**src/rtl/pin_route_matrix_pkg.sv**
```systemverilog
// pin_route_matrix_pkg: shared channel config type, FSM states and range helper for the pin router
package pin_route_matrix_pkg;
  localparam int N_PINS_DEF = 29;
  localparam int PIN_W = $clog2(N_PINS_DEF);
  typedef struct packed {
    logic en;
    logic regd;
    logic inv;
    logic [PIN_W-1:0] dst;
    logic [PIN_W-1:0] src;
  } chan_cfg_t;
  typedef enum logic {IDLE, COMMIT} state_t;
  function automatic logic in_range(input logic [PIN_W-1:0] idx, input int n);
    return 32'(idx) < n;
  endfunction
endpackage

```
**src/rtl/pin_route_channel.sv**
```systemverilog
// pin_route_channel: one routing channel, selects a synced pin, optionally inverts and registers it
module pin_route_channel
  import pin_route_matrix_pkg::*;
#(
  parameter int N_PINS = N_PINS_DEF
) (
  input  logic              clk,
  input  logic              rst,
  input  logic [N_PINS-1:0] s,
  input  chan_cfg_t         cfg,
  output logic              drive,
  output logic [PIN_W-1:0]  dst,
  output logic              valid
);
  logic src_ok;
  logic v;
  logic v_q;
  assign src_ok = in_range(cfg.src, N_PINS);
  assign valid  = cfg.en && src_ok && in_range(cfg.dst, N_PINS);
  assign v      = (src_ok ? s[cfg.src] : 1'b0) ^ cfg.inv;
  assign drive  = cfg.regd ? v_q : v;
  assign dst    = cfg.dst;
  // optional extra pipeline stage, runs regardless of regd so it holds the last value
  always_ff @(posedge clk)
    v_q <= rst ? 1'b0 : v;
endmodule

```
**src/rtl/pin_route_matrix.sv**
```systemverilog
// pin_route_matrix: runtime-configurable pin-to-pin router with shadow/active tables and atomic commit
module pin_route_matrix
  import pin_route_matrix_pkg::*;
#(
  parameter int N_PINS      = N_PINS_DEF,
  parameter int N_CH        = 4,
  parameter int SYNC_STAGES = 2
) (
  input  logic                    clk,
  input  logic                    rst,
  input  logic [N_PINS-1:0]       pin_in,
  output logic [N_PINS-1:0]       pin_out,
  output logic [N_PINS-1:0]       pin_oe,
  input  logic                    cfg_valid,
  output logic                    cfg_ready,
  input  logic [$clog2(N_CH)-1:0] cfg_addr,
  input  logic [2*PIN_W+2:0]      cfg_data,
  input  logic                    cfg_commit,
  output logic                    conflict,
  output logic                    cfg_err
);
  logic [N_PINS-1:0] sync_q [SYNC_STAGES];
  logic [N_PINS-1:0] s;
  chan_cfg_t         shadow [N_CH];
  chan_cfg_t         active [N_CH];
  state_t            state;
  logic [N_CH-1:0]   drive;
  logic [N_CH-1:0]   valid;
  logic [PIN_W-1:0]  dst [N_CH];
  logic [N_PINS-1:0] nxt_out;
  logic [N_PINS-1:0] nxt_oe;
  logic              conflict_now;
  logic              range_err_now;
  logic              wr_en;
  logic              addr_ok;
  assign s       = sync_q[SYNC_STAGES-1];
  assign wr_en   = cfg_valid && cfg_ready && !cfg_commit;
  assign addr_ok = 32'(cfg_addr) < N_CH;
  // input synchroniser chain
  always_ff @(posedge clk)
    if (rst)
      for (int i = 0; i < SYNC_STAGES; i++) sync_q[i] <= '0;
    else begin
      sync_q[0] <= pin_in;
      for (int i = 1; i < SYNC_STAGES; i++) sync_q[i] <= sync_q[i-1];
    end
  for (genvar c = 0; c < N_CH; c++) begin : g_ch
    pin_route_channel #(.N_PINS(N_PINS)) u_ch (
      .clk   (clk),
      .rst   (rst),
      .s     (s),
      .cfg   (active[c]),
      .drive (drive[c]),
      .dst   (dst[c]),
      .valid (valid[c])
    );
  end
  // priority merge (walk high to low so the lowest channel lands last) plus error detection
  always_comb begin
    nxt_out       = '0;
    nxt_oe        = '0;
    conflict_now  = 1'b0;
    range_err_now = 1'b0;
    for (int c = N_CH - 1; c >= 0; c--)
      if (valid[c]) begin
        nxt_out[dst[c]] = drive[c];
        nxt_oe[dst[c]]  = 1'b1;
      end
    for (int i = 0; i < N_CH; i++)
      for (int j = i + 1; j < N_CH; j++)
        if (valid[i] && valid[j] && dst[i] == dst[j]) conflict_now = 1'b1;
    for (int c = 0; c < N_CH; c++)
      if (active[c].en && !valid[c]) range_err_now = 1'b1;
  end
  // registered pin outputs
  always_ff @(posedge clk) begin
    pin_out <= rst ? '0 : nxt_out;
    pin_oe  <= rst ? '0 : nxt_oe;
  end
  // config handshake, commit FSM and sticky flags
  always_ff @(posedge clk)
    if (rst) begin
      state     <= IDLE;
      cfg_ready <= 1'b1;
      conflict  <= 1'b0;
      cfg_err   <= 1'b0;
      for (int c = 0; c < N_CH; c++) begin
        shadow[c] <= '0;
        active[c] <= '0;
      end
    end else begin
      conflict <= conflict | conflict_now;
      cfg_err  <= cfg_err | range_err_now | (wr_en && !addr_ok);
      if (wr_en && addr_ok) shadow[cfg_addr] <= chan_cfg_t'(cfg_data);
      if (state == IDLE) begin
        if (cfg_commit && cfg_ready) begin
          state     <= COMMIT;
          cfg_ready <= 1'b0;
        end
      end else begin
        for (int c = 0; c < N_CH; c++) active[c] <= shadow[c];
        state     <= IDLE;
        cfg_ready <= 1'b1;
      end
    end
endmodule

```
**config.mk**
```make
export PLATFORM = asap7
export DESIGN_NAME = pin_route_matrix
export DESIGN_NICKNAME = d
export VERILOG_FILES = /design/src/rtl/pin_route_matrix_pkg.sv /design/src/rtl/pin_route_channel.sv /design/src/rtl/pin_route_matrix.sv
export SDC_FILE = /design/constraint.sdc
export NUM_CORES = 1
export LEC_CHECK = 0
export BUFFER_PORTS_ARGS = -buffer_cell BUFx2_ASAP7_75t_R
export CORE_MARGIN = 1
export CORE_UTILIZATION = 60
export CORNER = TC
export CTS_CLUSTER_SIZE = 28
export DETAILED_ROUTE_END_ITERATION = 10
export GPL_TIMING_DRIVEN = 0
export HOLD_SLACK_MARGIN = 15.0
export PLACE_DENSITY = 0.81
export SETUP_SLACK_MARGIN = 2.0
export SLEW_MARGIN = 15
export SYNTH_ARGS = -nofsm -noshare
export SYNTH_HDL_FRONTEND = slang
export SYNTH_SLANG_ARGS = --single-unit
```
**constraint.sdc**
```tcl
# times in ps, capacitances in fF
create_clock -name clk -period 424 [get_ports clk]
set_input_delay 84.8 -clock clk [delete_from_list [all_inputs] [get_ports clk]]
set_output_delay 84.8 -clock clk [all_outputs]
set_load 1 [all_outputs]
```
After elaboration in Yosys (flattened, before gate mapping)
Memories as Yosys holds them, arrays and structs flattened.
Index checks and enable logic that the tools add are counted.
- bits in registers: 66
- bits in latches: 0
- RAM bits: 162
- ROM bits: 0
- input port bits: 48
- memories kept: 3
- memory list (name ; words ; bits a word ; rd ports ; clocked after Yosys merged registers in ; write ports ; line ; text):
    sync_q ; 2 ; 29 ; 2 ; 0 ; 2 ; pin_route_matrix.sv:22 ; logic [N_PINS-1:0] sync_q [SYNC_STAGES];
    active ; 4 ; 13 ; 4 ; 0 ; 4 ; pin_route_matrix.sv:25 ; chan_cfg_t active [N_CH];
    shadow ; 4 ; 13 ; 4 ; 0 ; 4 ; pin_route_matrix.sv:24 ; chan_cfg_t shadow [N_CH];
- add/sub/neg operators: 0
- multipliers: 0
- div/mod/pow operators: 0
- magnitude comparators: 20
- eq/ne operators: 6
- shift operators: 0
- mux-type cells: 64
- bitwise logic cells: 16
- reductions and logical operators: 38
- operators by type and width (cell ; number):
    2-to-1 mux 29 bit ; 10
    bitwise mux 29 bit ; 3
    OR 29 bit ; 3
    2-to-1 mux 13 bit ; 5
    less-than comparator 5 x 6 -> 1 bit, second input constant ; 8
    less-than comparator 5 bit, second input constant ; 8
    2-to-1 mux 1 bit ; 37
    logical AND 1 bit ; 31
    equality test 5 bit ; 6
    AND 29 bit ; 1
    binary-select mux 1 bit (select 5 bit) ; 4
    demux 1 bit (select 5 bit) ; 4
    >= comparator 5 x 1 -> 1 bit, second input constant ; 4
    OR reduction 13 bit ; 1
    OR 1 bit ; 8
    logical NOT 1 bit ; 5
    XOR 1 bit ; 4
    2-to-1 mux 2 bit ; 1
    OR reduction 2 bit ; 1

Longest topological paths before layout
Gate-level depths: netlist (run 1).
An unclocked memory read counts as a cell.
- depth in word-level cells: 14
- depth in mapped cells: 12
- gate-level depth less buffers: 9

Hierarchy
From an unflattened synthesis (run 1), not the netlist that was laid out.
- cells, all modules: 1603
- area total of the unflattened synthesis: 191.275 um^2
- by module, submodules not included (module ; times used ; cells an instance ; area an instance (um^2)):
    pin_route_matrix ; 1 ; 1267 ; 157.041
    pin_route_channel ; 4 ; 84 ; 8.558

Least setup slack after synthesis (run 1)
Ideal clock, no wire load.
- path type: reg-to-reg
- from: mem active[2][0] (netlist bit)
- to: reg pin_out[25]
- arrival time: 359.2 ps
- required time: 418.1 ps
- path slack: 58.9 ps
- cell stages (with the launch flop): 13
- clock period less this slack: 365.1 ps
- path through: DFFHQNx1 -> BUFx6f -> AND2x2 -> AO21x1 -> OA211x2 -> AO22x2 -> OR3x1 -> AO31x2 -> BUFx6f -> BUFx6f -> AO32x1 -> AND3x1 -> OA22x2
- RTL lines (element ; line ; text):
    from (decl) ; pin_route_matrix.sv:25 ;
    to (signal assigned) ; pin_route_matrix.sv:77 ; pin_out <= rst ? '0 : nxt_out;
    to (decl) ; pin_route_matrix.sv:12 ; output logic [N_PINS-1:0] pin_out,

==> results of run 1 <==
what timing repair did:
| item | in CTS | in global routing |
|---|---|---|
| resized for setup | 0 | 1 |
| hold endpoints to repair | 69 | 26 |
| hold buffers | 43 | 26 |
| pin swaps | 0 | 1 |
| endpoints found under the setup margin | 4 | 10 |
| setup buffers | 2 | 3 |
how the worst max path moves through the flow:
stage / start / end / slack (ps)
6_report: active[2][0] / pin_out[27] / 8
5_1_grt: active[0][2] / pin_out[16] / 5
4_1_cts: active[1][0] / pin_out[27] / 4
3_5_place_dp: active[1][1] / pin_out[21] / -0.9
3_3_place_gp: active[1][1] / pin_out[21] / 0.7
2_1_floorplan: active[2][0] / pin_out[25] / 59
metrics by stage:
stage          instances  hold slack (ps)  power [W]
2_1_floorplan       1465             48.9   0.000929
3_3_place_gp        1698             49.0   0.000979
3_5_place_dp        1698             49.1   0.000982
4_1_cts             1788             15.2    0.00150
5_1_grt             1817             15.1    0.00155
6_report            1817             20.9    0.00152
cell type report:
cell class | count | share of cell area, %
repair buffers | 181 | 6.49
inverters | 176 | 3.77
well taps | 126 | 1.80
multi-input cells | 934 | 47.1
plain buffers | 127 | 4.84
flip-flops and latches | 228 | 32.5
clock buffers | 45 | 3.45
logic make-up after synthesis:
family                 after synthesis  synth area share [%]
AND/OR/NAND/NOR                    512                  25.4
AO/OA/AOI/OAI                      390                  25.1
buffers and inverters              303                  9.76
flip-flops                         228                  36.9
XOR/XNOR                            32                  2.85
power groups by stage:
stage	combinational (W)	clock, W	sequential [W]
finish	0.000292	0.000533	0.000690
global route	0.000300	0.000555	0.000690
CTS	0.000280	0.000533	0.000690
detailed placement	0.000272	0	0.000710
global placement	0.000269	0	0.000710
floorplan	0.000222	0	0.000707
registers in the layout, indices dropped and copies added, names as in the netlist:
signal	count
sync_q	58
active	52
shadow	52
pin_oe	29
pin_out	29
g_ch.u_ch.v_q	4
cfg_err	1
cfg_ready	1
conflict	1
state	1
synth_stat cells:
| cell | count |
|---|---|
| BUFx3 | 8 |
| BUFx4f | 1 |
| NAND2x1 | 169 |
| AOI22x1 | 5 |
| OA222x2 | 2 |
| OA221x2 | 1 |
| OA33x2 | 5 |
| XNOR2x2 | 1 |
| AO222x2 | 1 |
| OR5x1 | 7 |
| AO221x1 | 7 |
| AO21x1 | 62 |
| AOI221x1 | 3 |
| NAND3x1 | 1 |
| NOR2x1 | 74 |
| NOR3x1 | 2 |
| BUFx6f | 4 |
| INVx1 | 176 |
| OR3x1 | 19 |
| NOR2x2 | 1 |
| OR4x1 | 9 |
| AOI211x1 | 9 |
| AND4x1 | 28 |
| AND2x2 | 110 |
| XOR2x2 | 31 |
| AND3x1 | 89 |
| BUFx12f | 1 |
| AOI21x1 | 10 |
| OA22x2 | 17 |
| OR2x2 | 3 |
| DFFHQNx1 | 228 |
| AO22x1 | 1 |
| OA21x2 | 70 |
| OAI21x1 | 25 |
| AO31x2 | 4 |
| OA31x2 | 1 |
| AO32x1 | 79 |
| OA211x2 | 87 |
| AO22x2 | 1 |
| BUFx2 | 113 |
worst max-delay path, cell delays in order (launching register included):
cell and delay [ps]:
DFFHQNx1 75, BUFx2 47, OA211x2 39, OA211x2 34
AOI211x1 25, OR3x1 27, AO31x2 26, BUFx6f 22
BUFx6f 24, AO32x1 27, AND3x1 25, OA22x2 22
layer usage:
metal	part of all wire (%)	track usage, %	wire [um]	up-vias
M1	-	-	-	5450
M2	34	33.8	1550	7560
M3	48	29.5	2190	1410
M4	15	3.83	692	189
M5	3.4	2.92	156	4
M6	0	0	0	2
M7	0	0	0	-
layout by cell type, fill, tap and decap left out, types with 2 or more instances in the layout:
cell type	Yosys	routed
AND2x2	110	110
AND3x1	89	89
AND4x1	28	28
AO21x1	62	62
AO221x1	7	7
AO31x2	4	4
AO32x1	79	79
AOI211x1	9	9
AOI21x1	10	10
AOI221x1	3	3
AOI22x1	5	5
BUFx10	0	5
BUFx2	113	295
BUFx3	8	13
BUFx4	0	3
BUFx4f	1	8
BUFx6f	4	4
BUFx8	0	23
DFFHQNx1	228	228
INVx1	176	175
NAND2x1	169	169
NOR2x1	74	74
NOR3x1	2	2
OA211x2	87	87
OA21x2	70	70
OA222x2	2	2
OA22x2	17	17
OA33x2	5	5
OAI21x1	25	25
OR2x2	3	3
OR3x1	19	19
OR4x1	9	9
OR5x1	7	7
XOR2x2	31	31
==> out/qor.csv, run 1 <==
metric,value,unit
largest cells by area after synthesis,"DFFHQNx1 (37%), NAND2x1 (8.2%), OA211x2 (5.6%), AND2x2 (5.3%), AO32x1 (5.1%)",
relative slew slack,75.0,%
clock root cell,BUFx4,
initial core utilization,61.4,%
total number of vias,14600,
Net Switching,0.000402,W
Sw Share,26.5,%
Clk pwr share,35.2,%
Syn Inst Count,1465,
setup_tns,0,ps
Pleak,197,nW
Worst VDD drop,3.74,mV
vias in the first global route,12600,
Post-Synthesis Cell Area,180,um^2
synth warn,1,
Final nets,1722,
number of nets with antenna violations after routing,0,
final hold viol count,0,
Iter 0 DRT Violations,363,
worst path required time,510,ps
PortBufs,107,
Die Y,19.3,um
DRC Markers,0,
Max Clk Rate,2400,MHz
GRT Residual Overflow,0,
count of final max-slew check failures,0,
Reg power frac,45.6,%
worst-case clock buffer depth,3,
clock-pin slew on the worst setup and hold paths,16,ps
die area,374,um^2
CTS H-tree lvls,1,
Int Pwr,0.00111,W
reg2reg end,pin_out[27],
CTS tree,done,
worst slew pin tran,79.9,ps
first-pass GRT wire length,6750,um
Synth cell types,40,
fillers,1485,
Synth Area per Inst,0.123,um^2
Clock Latency Late Sink,102,ps
Synth Register Bits,228,
HPWL after DPL,3400,um
CTS Sinks,228,
Comb power frac,19.3,%
area grow syn2layout,13.3,%
worst hold endpoint,sync_q[0][21],
multi-input logic area,96.3,um^2
Layout Skew,7.30,ps
final setup vio count,0,
core area,294,um^2
Max-cap violations,0,
Worst setup SP type,flip-flop,
pin count of the biggest net entering global routing,14,
syn_nets,1513,
drt pass-1 iters,4,
critical hold path startpoint,pin_in[21],
Routed WL,4590,um
CP arrival,502,ps
status,"complete, no violations",
post-layout min period,416,ps
die width,19.3,um
design area,204,um^2
Cell Rows,63,
RSZ-0062 raised after global routing,false,
Vias/cell,8.04,
register area share after synthesis,36.9,%
Layout Utilization,69.5,%
GPL Wtd Cong,0.680,
n_diodes,0,
Final Cycle Share,98.1,%
RR Startpoint,active[2][0],
"Worst Setup Slack, final",8.14,ps
Power Density,7410,nW/um^2
CTS buffer count,26,
min-delay worst type,primary input to flip-flop,
R2R setup slack,8,ps
CP Max Fanout,10,
share of cells above drive strength 1,40.7,%
Crit Path Category,flip-flop to flip-flop,
Placed Area,192,um^2
R2R cell count,11,
DR WL/cell,2.53,um
crit end category,flip-flop,
Synth area leader,DFFHQNx1,
Tot GR Track Use,14.4,%
pre-CTS WS,-0.927,ps
Ports,109,
post-synth top area share,36.9,%
register area,66.5,um^2
Hold Crit Depth,3,
Note: power is estimated with default switching activity, not from simulation.
==> inputs of run 2 (changes only) <==
==> constraint.sdc (replaced) <==
# times in ps, capacitances in fF
create_clock -name clk -period 424 [get_ports clk]
set_input_delay 42.4 -clock clk [delete_from_list [all_inputs] [get_ports clk]]
set_output_delay 42.4 -clock clk [all_outputs]
set_load 1 [all_outputs]
==> run 2 against run 1 <==
  * Flip-flop and latch count did not move
  * Setup slack improved by 0.72 ps
  * Fmax up 0.17%
  * First-iteration DRC count rose by 11%
  * Utilization increased by 2.8 points
  * Total power up 1.4%
  * Die area unchanged
  * Register-to-register slack is essentially flat
  * Largest cell class unchanged
  * Non-clock buffer count increased by 112
  * Clock skew rose by 0.71 ps
  * Hold slack worse by 0.84 ps
  * Sequential share of layout area down 1.2 points
  * Critical path type unchanged
==> out/qor.csv, run 2 (synthesis gave the netlist of run 1 again) <==
metric,value,unit,change
Die Y,19.3,um,unchanged
final hold viol count,0,,unchanged
CTS tree,done,,unchanged
Placed Area,192,um^2,unchanged
CP Max Fanout,10,,unchanged
design area,213,um^2,was 204 um^2
Ports,109,,unchanged
number of nets with antenna violations after routing,0,,unchanged
Largest regs,"sync_q x58, active x52, shadow x52",,unchanged
drt pass-1 iters,4,,unchanged
area grow syn2layout,17.8,%,was 13.3%
die width,19.3,um,unchanged
Vias/cell,7.86,,was 8.04
R2R setup slack,9,ps,was 8 ps
relative slew slack,75.1,%,was 75.0%
Cell Rows,63,,unchanged
GRT Residual Overflow,0,,unchanged
n_diodes,0,,unchanged
RSZ-0062 raised after global routing,false,,unchanged
Max Clk Rate,2410,MHz,was 2400 MHz
status,"complete, no violations",,unchanged
max incr delay on CP,58,ps,was 75 ps
setup_tns,0,ps,unchanged
CP arrival,505,ps,was 502 ps
most frequent cells in the layout,"BUFx2 (407), DFFHQNx1 (228), INVx1 (175)",,"was BUFx2 (295), DFFHQNx1 (228), INVx1 (175)"
"most used cell, CP",AOI211x1,,
Max-cap violations,0,,unchanged
Top reg by flops,sync_q,,unchanged
Layout Skew,8.01,ps,was 7.30 ps
CTS Sinks,228,,unchanged
fillers,1431,,"was 1,485"
min-delay worst type,primary input to flip-flop,,unchanged
final setup vio count,0,,unchanged
GPL Wtd Cong,0.680,,unchanged
count of final max-slew check failures,0,,unchanged
"Cell Chain, Critical Path",BUFx4f > INVx1 > OA211x2 > AOI211x1 > OA33x2 > AND2x2 > AOI211x1 > BUFx3 > BUFx2 > OR4x1 > AO32x1,,was BUFx2 > OA211x2 > OA211x2 > AOI211x1 > OR3x1 > AO31x2 > BUFx6f > BUFx6f > AO32x1 > AND3x1 > OA22x2
Tot GR Track Use,15.3,%,was 14.4%
clock-pin slew on the worst setup and hold paths,16,ps,about the same
die area,374,um^2,unchanged
total number of vias,15200,,"was 14,600"
share of cells above drive strength 1,44.4,%,was 40.7%
"most common cell after layout, fill and taps aside",BUFx2,,unchanged
worst slew pin tran,79.7,ps,was 79.9 ps
vias in the first global route,13400,,"was 12,600"
worst path required time,514,ps,was 510 ps
Final nets,1834,,"was 1,722"
Largest register FFs,58,,unchanged
Routed WL,4810,um,was 4590 um
Layout Cells excl Fill,1929,,"was 1,817"
Iter 0 DRT Violations,402,,was 363
"Slowest-stage cell, CP",DFFHQNx1,,unchanged
Worst setup SP type,flip-flop,,unchanged
initial core utilization,61.4,%,unchanged
CTS buffer count,26,,unchanged
Pleak,206,nW,was 197 nW
Power Density,7230,nW/um^2,was 7410 nW/um^2
clock root cell,BUFx4,,unchanged
core area,294,um^2,unchanged
HPWL after DPL,3400,um,unchanged
PortBufs,107,,unchanged
Crit Path Category,flip-flop to flip-flop,,unchanged
CTS H-tree lvls,1,,unchanged
post-layout min period,415,ps,was 416 ps
crit end category,flip-flop,,unchanged
DRC Markers,0,,unchanged
worst-case clock buffer depth,3,,unchanged
Worst VDD drop,3.74,mV,about the same
Final Cycle Share,97.9,%,was 98.1%
pin count of the biggest net entering global routing,14,,unchanged
Clock Latency Late Sink,103,ps,was 102 ps
first-pass GRT wire length,7180,um,was 6750 um
DP Cell Count,1698,,unchanged
DR WL/cell,2.49,um,was 2.53 um
-- run 2: area by class of cell --
class	count	area [um^2]	share of cell area, %
timing repair buffer	293	21.4	10.1
buffer	127	9.90	4.66
sequential	228	66.5	31.3
clock buffer	45	7.04	3.31
inverter	176	7.71	3.63
multi-input combinational	934	96.3	45.3
tap	126	3.67	1.73
-- run 2: metal layers --
layer / vias to the layer above / track usage [%] / wire [um]
M7: - / 0 / 0
M6: 0 / 0 / 2
M5: 5 / 3.19 / 166
M4: 173 / 3.76 / 710
M3: 1452 / 32.7 / 2350
M2: 7855 / 34.7 / 1580
M1: 5674 / - / -
-- run 2: per-stage QoR --
stage,total power (W),worst slack (ps),util [%],hold WS [ps]
2_1_floorplan,0.000929,58.9,-,46.5
3_3_place_gp,0.000979,0.745,65.3,49.0
3_5_place_dp,0.000982,-0.927,65.3,49.1
4_1_cts,0.00152,4.36,72.2,18.0
5_1_grt,0.00157,3.34,72.3,16.1
6_report,0.00154,8.86,72.3,20.0
-- run 2: report_power, final --
group / total (W) / switching (W) / internal (W)
sequential: 0.000690 / 0.0000191 / 0.000671
combinational: 0.000310 / 0.000166 / 0.000143
clock: 0.000536 / 0.000225 / 0.000311
-- run 2: worst paths after layout --
path,from,endpoint,depth (start not counted)
worst max-delay path,active[1][0],pin_out[6],11
worst min-delay path,cfg_data[4],shadow[2][4],5
worst max register to register,active[1][0],pin_out[6],11
worst min register to register,sync_q[0][15],sync_q[0][44],1
-- run 2: repair_timing --
action | in CTS | in global routing
hold buffers | 181 | 0
endpoints found under the hold margin | 87 | 0
gates resized for setup | 0 | 1
pin swaps | 0 | 1
endpoints found under the setup margin | 4 | 11
gates cloned | 0 | 0
setup buffers | 2 | 3
-- run 2: worst max-delay path, delay by kind of cell (launching register included) --
family	cells	cell delay [ps]
simple gates	2	67
buf+inv	4	118
flops	1	58
compound gates	5	155
==> inputs of run 3 (changes only) <==
--- a/config.mk
+++ b/config.mk
@@ -6,6 +6,7 @@
 export NUM_CORES = 1
 export LEC_CHECK = 0
 export BUFFER_PORTS_ARGS = -buffer_cell BUFx2_ASAP7_75t_R
+export CORE_ASPECT_RATIO = 1.25
 export CORE_MARGIN = 1
 export CORE_UTILIZATION = 60
 export CORNER = TC
==> constraint.sdc (replaced) <==
# times in ps, capacitances in fF
create_clock -name clk -period 400 [get_ports clk]
set_input_delay 40 -clock clk [delete_from_list [all_inputs] [get_ports clk]]
set_output_delay 40 -clock clk [all_outputs]
set_load 1 [all_outputs]
==> run 3 against run 2 <==
  * The flow now finishes with violations (negative setup slack)
  * Global-route usage increased by 0.10 points
  * Final area increased by 0.88%
  * Sequential power increased by 6.1%
  * Fmax increased by 2.7%
  * Non-clock buffer count increased by 11
  * Clock skew increased by 0.78 ps
  * Routed wire length increased by 2.7%
  * Register-to-register slack got worse by 13 ps
  * Cell count increased by 1.4%
  * First-iteration DRC count decreased by 3.5%
  * Hold slack got worse by 1.6 ps
  * Count of clock-buffer cells in the layout decreased by 2
  * Critical endpoint is now pin_out[21]
==> out/qor.csv, run 3 (synthesis gave the netlist of run 1 again) <==
metric,value,unit,change
critical hold path startpoint,cfg_data[8],,was cfg_data[4]
area grow syn2layout,18.9,%,was 17.8%
M4 WL,622,um,was 710 um
PortBufs,107,,unchanged
CP startpoint,active[2][0],,was active[1][0]
Worst VDD drop,3.29,mV,was 3.74 mV
worst hold endpoint,shadow[1][8],,was shadow[2][4]
die area,374,um^2,about the same
initial core utilization,60.9,%,was 61.4%
Comb power frac,20.9,%,was 20.2%
relative slew slack,73.4,%,was 75.1%
Ports,109,,unchanged
CP arrival,499,ps,was 505 ps
WP buf/inv,2,,was 4
Largest regs,"sync_q x58, active x52, shadow x52",,unchanged
"most used cell, CP",AO32x1,,was AOI211x1
final setup vio count,5,,was 0
Reg power frac,45.0,%,was 44.9%
post-layout min period,404,ps,was 415 ps
"Worst Setup Slack, final",-4.09,ps,was 8.86 ps
status,finished with violations,,"was complete, no violations"
Pleak,208,nW,was 206 nW
Iter 0 DRT Violations,388,,was 402
first-pass GRT wire length,7290,um,was 7180 um
Int Pwr,0.00119,W,was 0.00113 W
failing checks,negative setup slack,,
"most common cell after layout, fill and taps aside",BUFx2,,unchanged
worst-case clock buffer depth,3,,unchanged
pin count of the biggest net entering global routing,14,,unchanged
die width,17.5,um,was 19.3 um
Layout Skew,8.79,ps,was 8.01 ps
GRT Residual Overflow,0,,unchanged
HPWL after DPL,3490,um,was 3400 um
worst path required time,495,ps,was 514 ps
Routed WL,4940,um,was 4810 um
Final nets,1845,,"was 1,834"
n_diodes,0,,unchanged
Final Cycle Share,101,%,was 97.9%
"CP delay by family, top",compound AO/OA/AOI/OAI gates,,unchanged
Crit Path Category,flip-flop to flip-flop,,unchanged
number of nets with antenna violations after routing,0,,unchanged
DR WL/cell,2.52,um,was 2.49 um
share of cells above drive strength 1,45.0,%,was 44.4%
worst slew pin tran,85.0,ps,was 79.7 ps
RR Startpoint,active[2][0],,was active[1][0]
Die Y,21.4,um,was 19.3 um
Hold Crit Depth,5,,unchanged
Cell Rows,71,,was 63
Max-cap violations,0,,unchanged
Net Switching,0.000440,W,was 0.000410 W
vias in the first global route,13700,,"was 13,400"
max layer used,M7,,was M6
"Cell Chain, Critical Path",BUFx6f > AND2x4 > AO21x1 > OA211x2 > AO22x2 > OR3x1 > AO31x2 > BUFx2 > AO32x1 > AO32x1 > OA21x2,,was BUFx4f > INVx1 > OA211x2 > AOI211x1 > OA33x2 > AND2x2 > AOI211x1 > BUFx3 > BUFx2 > OR4x1 > AO32x1
total number of vias,15400,,"was 15,200"
clock-pin slew on the worst setup and hold paths,17,ps,was 16 ps
CTS H-tree lvls,1,,unchanged
M3 WL post-DR,2590,um,was 2350 um
RSZ-0062 raised after global routing,true,,was false
Worst setup SP type,flip-flop,,unchanged
Total Power,0.00163,W,was 0.00154 W
CTS Sinks,228,,unchanged
crit end category,flip-flop,,unchanged
count of final max-slew check failures,0,,unchanged
Sw Share,27.0,%,was 26.7%
drt pass-1 iters,4,,unchanged
reg2reg end,pin_out[21],,was pin_out[6]
Max Clk Rate,2470,MHz,was 2410 MHz
min-delay worst type,primary input to flip-flop,,unchanged
CTS tree,done,,unchanged
clock root cell,BUFx4,,unchanged
R2R setup slack,-4,ps,was 9 ps
"Slowest-stage cell, CP",DFFHQNx1,,unchanged
most frequent cells in the layout,"BUFx2 (413), DFFHQNx1 (227), INVx1 (172)",,"was BUFx2 (407), DFFHQNx1 (228), INVx1 (175)"
max incr delay on CP,67,ps,was 58 ps
Power Density,7590,nW/um^2,was 7230 nW/um^2
core area,296,um^2,was 294 um^2
GPL Wtd Cong,0.710,,was 0.680
Clk pwr share,34.2,%,was 34.9%
DRC Markers,0,,unchanged
Largest register FFs,58,,unchanged
pre-CTS WS,-31.0,ps,was -0.927 ps
M2 WL,1450,um,was 1580 um
Vias/cell,7.88,,was 7.86
Clock Latency Late Sink,104,ps,was 103 ps
Top reg by flops,sync_q,,unchanged
final hold viol count,0,,unchanged
CTS buffer count,26,,unchanged
Tot GR Track Use,15.4,%,was 15.3%
CP Max Fanout,10,,unchanged
R2R cell count,11,,unchanged
## run 3: cell count changes in the layout (fill, tap and decap cells not counted), moves of 2 or more
cell / before / now
BUFx6f: 4 / 8
BUFx4f: 8 / 4
BUFx3: 13 / 15
AND2x4: 0 / 3
INVx2: 1 / 4
INVx1: 175 / 172
BUFx2: 407 / 413
AND2x2: 110 / 107
## run 3: cell type report
type                            count  area, um^2
Buffer                            127        10.4
Clock buffer                       43        6.63
Clock inverter                      2       0.190
Fill cell                        1490        81.6
Inverter                          176        7.76
Multi-Input combinational cell    934        96.5
Sequential cell                   228        66.5
Tap cell                          142        4.14
Timing Repair Buffer              304        22.4
## run 3: stage by stage
| step | setup TNS, ps | hold slack, ps | cell area, um^2 | instances | util [%] |
|---|---|---|---|---|---|
| 6_report | -10.2 | 18.4 | 214 | 1956 | 72.4 |
| 5_1_grt | -51.9 | 15.7 | 214 | 1956 | 72.4 |
| 4_1_cts | 0 | 15.6 | 213 | 1950 | 72.1 |
| 3_5_place_dp | -199 | 49.2 | 192 | 1714 | 65.0 |
| 3_3_place_gp | -186 | 49.0 | 192 | 1714 | 65.0 |
| 2_1_floorplan | 0 | 44.1 | 180 | 1465 | - |
## run 3: worst max-delay path by stage
| stage | endpoint | slack [ps] | depth (start not counted) |
|---|---|---|---|
| after floorplan | pin_out[25] | 35 | 12 |
| after detailed placement | pin_out[21] | -31 | 11 |
| after global routing | pin_out[15] | -9 | 12 |
| after CTS | pin_out[15] | 1 | 11 |
| final | pin_out[21] | -4 | 11 |
| after global placement | pin_out[21] | -29 | 11 |
## run 3: timing repair
item / in CTS / in global routing
endpoints found under the hold margin: 86 / 4
endpoints found under the setup margin: 27 / 28
resized for setup: 7 / 16
setup buffers: 5 / 2
cloned: 0 / 0
hold buffers: 186 / 4
pin swaps: 1 / 3
## run 3: power groups by stage
| stage | Combinational [W] | Clock (W) | Sequential, W |
|---|---|---|---|
| floorplan | 0.000236 | 0 | 0.000749 |
| global placement | 0.000285 | 0 | 0.000753 |
| detailed placement | 0.000287 | 0 | 0.000753 |
| CTS | 0.000321 | 0.000551 | 0.000732 |
| global route | 0.000347 | 0.000580 | 0.000732 |
| finish | 0.000339 | 0.000556 | 0.000732 |
## run 3: worst reg2reg max path: cells and delay by family, from the launching register on
family | cells | stage delay (ps)
AOI/OAI and AO/OA | 7 | 207
and+or+nand+nor | 2 | 57
buffers and inverters | 2 | 66
DFF | 1 | 67
## run 3: metal layers
| layer | vias to the layer above | GRT usage (%) |
|---|---|---|
| M5 | 10 | 5.69 |
| M3 | 1467 | 34.7 |
| M6 | 2 | 0 |
| M4 | 278 | 3.76 |
| M1 | 5696 | - |
| M7 | - | 0.0150 |
| M2 | 7964 | 30.4 |
